==> src/rtl/ws2812_frame_serializer.sv <==
// rtl/ws2812_frame_serializer.sv - WS2812 NRZ serializer: snapshot a GRB frame, shift it out, hold the latch gap, repeat.
module ws2812_frame_serializer #(
  parameter int NUM_LEDS     = 64,
  parameter int SYS_FREQ_MHZ = 100,
  parameter int PERIOD_NS    = 1250,
  parameter int T0H_NS       = 400,
  parameter int T1H_NS       = 800,
  parameter int RESET_US     = 80
) (
  input  logic                   clk,
  input  logic                   reset,
  input  logic [NUM_LEDS*24-1:0] bits,
  output logic                   signal,
  output logic                   busy,
  output logic                   frame_done
);

  localparam int PERIOD_CYC = PERIOD_NS * SYS_FREQ_MHZ / 1000;
  localparam int T0H_CYC    = T0H_NS * SYS_FREQ_MHZ / 1000;
  localparam int T1H_CYC    = T1H_NS * SYS_FREQ_MHZ / 1000;
  localparam int RESET_CYC  = RESET_US * SYS_FREQ_MHZ;
  localparam int TOTAL_BITS = NUM_LEDS * 24;

  localparam int CW = $clog2(RESET_CYC) + 1;
  localparam int BW = $clog2(TOTAL_BITS) + 1;
  localparam int PW = $clog2(PERIOD_CYC) + 1;

  localparam logic [CW-1:0] CNT_LAST = CW'(RESET_CYC - 1);
  localparam logic [BW-1:0] BIT_LAST = BW'(TOTAL_BITS - 1);
  localparam logic [PW-1:0] PH_LAST  = PW'(PERIOD_CYC - 1);
  localparam logic [PW-1:0] T0H      = PW'(T0H_CYC);
  localparam logic [PW-1:0] T1H      = PW'(T1H_CYC);

  if ((PERIOD_NS * SYS_FREQ_MHZ) % 1000 != 0 || (T0H_NS * SYS_FREQ_MHZ) % 1000 != 0 ||
      (T1H_NS * SYS_FREQ_MHZ) % 1000 != 0 ||
      !(T0H_CYC > 0 && T0H_CYC < T1H_CYC && T1H_CYC < PERIOD_CYC)) begin : g_bad_timing
    $error("ws2812_frame_serializer: derived bit timing must be integral with 0 < T0H < T1H < PERIOD");
  end

  typedef enum logic {LATCH, SEND} state_t;

  state_t                  state, state_n;
  logic [CW-1:0]           cnt, cnt_n;
  logic [BW-1:0]           bit_idx, bit_idx_n;
  logic [PW-1:0]           phase, phase_n;
  logic [TOTAL_BITS-1:0]   shadow, shadow_n, ordered;
  logic [PW-1:0]           th;
  logic                    signal_n, busy_n, done_n;

  // Reorder so the shadow MSB is always the next bit on the wire (LED0 bit 23 first).
  always_comb begin
    ordered = '0;
    for (int k = 0; k < NUM_LEDS; k++) begin
      ordered[(NUM_LEDS-1-k)*24 +: 24] = bits[k*24 +: 24];
    end
  end

  always_comb begin
    state_n   = state;
    cnt_n     = cnt;
    bit_idx_n = bit_idx;
    phase_n   = phase;
    shadow_n  = shadow;
    done_n    = 1'b0;
    case (state)
      LATCH: begin
        if (cnt == CNT_LAST) begin
          state_n   = SEND;
          cnt_n     = '0;
          shadow_n  = ordered;
          bit_idx_n = '0;
          phase_n   = '0;
        end else begin
          cnt_n = cnt + CW'(1);
        end
      end
      SEND: begin
        if (phase == PH_LAST) begin
          phase_n  = '0;
          shadow_n = {shadow[TOTAL_BITS-2:0], 1'b0};
          if (bit_idx == BIT_LAST) begin
            state_n   = LATCH;
            cnt_n     = '0;
            bit_idx_n = '0;
            done_n    = 1'b1;
          end else begin
            bit_idx_n = bit_idx + BW'(1);
          end
        end else begin
          phase_n = phase + PW'(1);
        end
      end
      default: state_n = LATCH;
    endcase
    // Outputs are registered, so they are derived from the upcoming state.
    th       = shadow_n[TOTAL_BITS-1] ? T1H : T0H;
    busy_n   = (state_n == SEND);
    signal_n = busy_n && (phase_n < th);
  end

  always_ff @(posedge clk) begin
    if (reset) begin
      state      <= LATCH;
      cnt        <= '0;
      bit_idx    <= '0;
      phase      <= '0;
      signal     <= 1'b0;
      busy       <= 1'b0;
      frame_done <= 1'b0;
    end else begin
      state      <= state_n;
      cnt        <= cnt_n;
      bit_idx    <= bit_idx_n;
      phase      <= phase_n;
      signal     <= signal_n;
      busy       <= busy_n;
      frame_done <= done_n;
    end
  end

  always_ff @(posedge clk) begin
    shadow <= shadow_n;
  end

endmodule
==> config.mk <==
export PLATFORM = asap7
export DESIGN_NAME = ws2812_frame_serializer
export DESIGN_NICKNAME = d
export VERILOG_FILES = /design/src/rtl/ws2812_frame_serializer.sv
export SDC_FILE = /design/constraint.sdc
export NUM_CORES = 2
export LEC_CHECK = 0
export BUFFER_PORTS_ARGS = -buffer_cell BUFx3_ASAP7_75t_R
export CORE_MARGIN = 2
export CORE_UTILIZATION = 25
export CORNER = BC
export DETAILED_ROUTE_END_ITERATION = 10
export GPL_ROUTABILITY_DRIVEN = 0
export PLACE_DENSITY_LB_ADDON = 0.12
export SLEW_MARGIN = 20
export SYNTH_ARGS = -nofsm -noshare
export SYNTH_HDL_FRONTEND = slang
export SYNTH_SLANG_ARGS = --single-unit
==> constraint.sdc <==
# times in ps, capacitances in fF
create_clock -name clk -period 290 [get_ports clk]
set_input_delay 14.5 -clock clk [delete_from_list [all_inputs] [get_ports clk]]
set_output_delay 14.5 -clock clk [all_outputs]
set_load 2 [all_outputs]
==> run summary <==
Signal routing reaches up to M7. The tools report the setup slack of the worst register-to-register path as -19 ps. The cell count after synthesis came out at 7033. The transition time at the pin with the least slew margin was 360.8 ps; the part of the Yosys area used for sequential elements was 50.19%. The estimated wirelength of the detail-placed design is 25.97 mm, and the total number of vias is 92200. Dividing the detail-routed wire length by the instance count gives 2.780 um. The tree is rooted in a BUFx16f.

Counting stages on the worst path, the most repeated cell is OR4x1. The kind of capture point of the worst setup path is a flop. The clock-pin transition on the worst setup and hold timing paths was 15 ps; the initial core utilization was 25.14%. The path class of the tightest hold or removal check is primary input to flop. Wire segments on M3 add up to 15.74 mm in the final route. Of all nets on the critical path, the largest fanout is 47.

Summed over all nets, wire length on M4 after detailed routing comes to 4.279 mm. The checks that failed: negative hold slack, max-slew violations, negative setup slack. The run gives 382 ps as the data required time at the worst endpoint.

The floorplan step set the die height to 64.46 um. Before CTS, the worst setup slack after placement is 5.414 ps. Of the cells placed in the final design, the portion with a size suffix greater than 1 is 50.12%. The number of synthesized register bits works out to 1573.

The startpoint identified for the worst register-to-register timing path is cnt[9]. The hold-critical path depth came out at 4. In the routed layout, each cell is associated on average with a via count of 7.127. Of all flip-flops after synthesis, the portion carrying an async set or reset was 0%.

Smallest setup slack after layout: -18.91 ps. The tool flagged a number of max-cap violations equal to 0. In this run the count of I/O pins placed on the die edge is 1541.

The delay of the slowest critical-path stage came out at 46 ps. For the max-slew violation count, the log shows 61. Among all flip-flop cells after synthesis, the most frequent one is DFFHQNx1. No sink is reached through more buffers than the 4 on the longest clock path. The placed instances occupy a cell area of 0.001044 mm^2. For the worst-skew pair, the clock arrives at the later sink with an insertion delay of 104 ps. For this run the aggregate overflow at the end of global routing stands at 0.

Counting the fill cells in the layout gives 17960. The worst setup skew after layout was 12.30 ps. The tools report the number of nets with antenna violations after routing as 0.

The H-tree depth was 3; the number of distinct library cell variants in the gate-level netlist after synthesis was 28. The worst hold slack after final layout is -43.08 ps, and the layout overhead on the synthesized area is 52.43%. For the final hold violation count, the log shows 1371.

The total die area was 0.004155 mm^2; the layout net count was 13730. The run gives 35.97 mm as the total detailed-routing wirelength. Measured against its own limit, the worst slew margin works out to -12.75%. The number of antenna diodes in the final layout is 0. Residual DRC count: 0. Number of global-route vias before repair: 72680. Input and output buffers added on the ports amount to 1540. The cell with the largest stage delay on the worst path is BUFx3. The clock net sink count came out at 1573.

The destination of the worst hold path is shadow[1350]. The tools report the critical path launch point type as a flop. The first detailed-routing pass took 7 iterations. Setup repair after global routing could not meet its margin everywhere. The critical path class is flop to flop. In this run the cell area of the synthesized design comes to 914.0 um^2. The power density over cell area came out at 13550 mW/mm^2. The worst register-to-register path has a depth of 7. The tools report the worst ir drop on vdd as 8.272 mV.

The endpoint identified for the worst register-to-register timing path is shadow[1090]. The run gives 964.6 nW as the reported leakage power. The flow ran to the end, but the final reports show violations.

After floorplanning, the core was sized to cover 0.003635 mm^2. The number of DRC markers after the initial detailed-route iteration was 2355; the largest net degree at the start of global routing was 129. Counting every net in the synthesized netlist gives 8571.

TritonCTS built the clock tree. At the worst endpoint, the arrival time is 400 ps. The worst hold path begins at bits[174]. For the count of standard-cell rows, the log shows 223.

The width of the chip is 64.46 um. The logs give 48.38 mm for the global-route wire length before repair and 103 for the number of failing setup endpoints in the final timing report. For this run, the total global-route usage over all layers was measured as 9.508%. In this run the mean area of a mapped cell was 0.1300 um^2. For the TritonCTS buffer count, the log shows 96. The tools report the total negative slack for setup checks as -652.1 ps.

The total of warnings raised by yosys came out at 1. Traced cell by cell, the critical path runs through OR4x1 -> OR4x1 -> OA21x2 -> BUFx6f -> BUFx3 -> AO221x1 -> BUFx2. Timing would allow up to 3237 MHz. The sum of routed wire segments on M2 is 13.66 mm, and the final period demand of the worst path is 308.9 ps.

The cell area after layout was 0.001393 mm^2; the ratio of final minimum period to clock period was 106.5%.
## synthesized netlist by cell type, types with 13 or more instances
library cell | n | area (um^2)
NAND2x1 | 18 | 1.575
OR3x1 | 16 | 1.400
OR4x1 | 15 | 1.531
AO21x1 | 1351 | 118.2
OAI21x1 | 13 | 1.516
BUFx3 | 144 | 12.60
DFFHQNx1 | 1573 | 458.7
INVx1 | 1555 | 68.02
AND2x2 | 205 | 17.93
BUFx2 | 520 | 37.91
AO32x1 | 1353 | 157.8
AO221x1 | 191 | 27.85
## area by class of cell
class                           count  area, um^2  share of cell area [%]
Tap cell                          671       19.57                   1.404
Inverter                         1555       68.06                   4.885
Multi-Input combinational cell   3229       335.6                   24.09
Sequential cell                  1573       458.7                   32.92
Timing Repair Buffer             5735       454.2                   32.60
Clock inverter                     26       4.024                  0.2888
Clock buffer                      148       53.06                   3.808
## state kept, by name, indices dropped and copies added, names as in the netlist
name and flops:
shadow 1536, cnt 14, bit_idx 12, phase 8, frame_done 1, signal 1, state 1
## where the power goes
part           switching, mW  leakage, nW  internal [mW]
Clock                   3.29         56.6           5.53
Sequential          0.000737          260           8.17
Combinational          0.522          648           1.36
Total                   3.81          965           15.1
## worst max path at each step
stage | start | to | slack [ps] | depth (start not counted)
4_1_cts | state | busy | 1 | 4
6_report | cnt[9] | shadow[1090] | -19 | 7
3_5_place_dp | cnt[9] | shadow[79] | 5 | 8
3_3_place_gp | cnt[9] | shadow[79] | 9 | 8
2_1_floorplan | phase[5] | bit_idx[6] | 36 | 10
5_1_grt | cnt[9] | shadow[1090] | -26 | 7
## through the flow
stage	power, mW	cells	utilization [%]
after global routing	19.28	12940	38.33
after floorplan	8.461	7033	-
final	18.87	12940	38.33
after detailed placement	9.148	8792	28.73
after CTS	18.39	10760	33.93
after global placement	9.150	8792	28.73
## critical path: cells and delay by family (launching register included)
family | cells | cell delay [ps]
simple gates | 2 | 72
buf+inv | 3 | 83
flops | 1 | 44
compound gates | 2 | 60
## per-layer routing
metal	global-route usage, %	vias up
M7	0	-
M4	5.131	1266
M3	16.77	6195
M1	-	35360
M5	4.445	4
M6	0	2
M2	20.76	49380
## layout by cell type (no fill, tap or decap), types with 16 or more instances in the layout
cell / count
INVx1: 1554
DFFHQNx1: 1572
AND2x2: 205
BUFx3: 1658
AO32x1: 1353
BUFx6f: 98
OR3x1: 16
BUFx24: 108
BUFx4f: 18
AO21x1: 1351
AO221x1: 191
NAND2x1: 18
BUFx2: 3964
## cells by family (layout without fill, tap and decap cells)
logic type,after synthesis,in the layout,share of synthesized area (%)
flip-flops,1573,1573,50.19
buffers and inverters,2231,7464,13.12
AO/OA/AOI/OAI,2932,2932,33.72
AND/OR/NAND/NOR,288,288,2.812
XOR/XNOR,9,9,0.1579
## repair_timing
action / 4_1_cts / 5_1_grt
cloned: 2 / 4
setup buffers: 1 / 9
resized for setup: 4 / 16
hold endpoints to repair: 1572 / 1537
hold buffers: 1795 / 2160
pin swaps: 0 / 31
endpoints found under the setup margin: 1 / 407
Power figures use the tool's default switching activity.
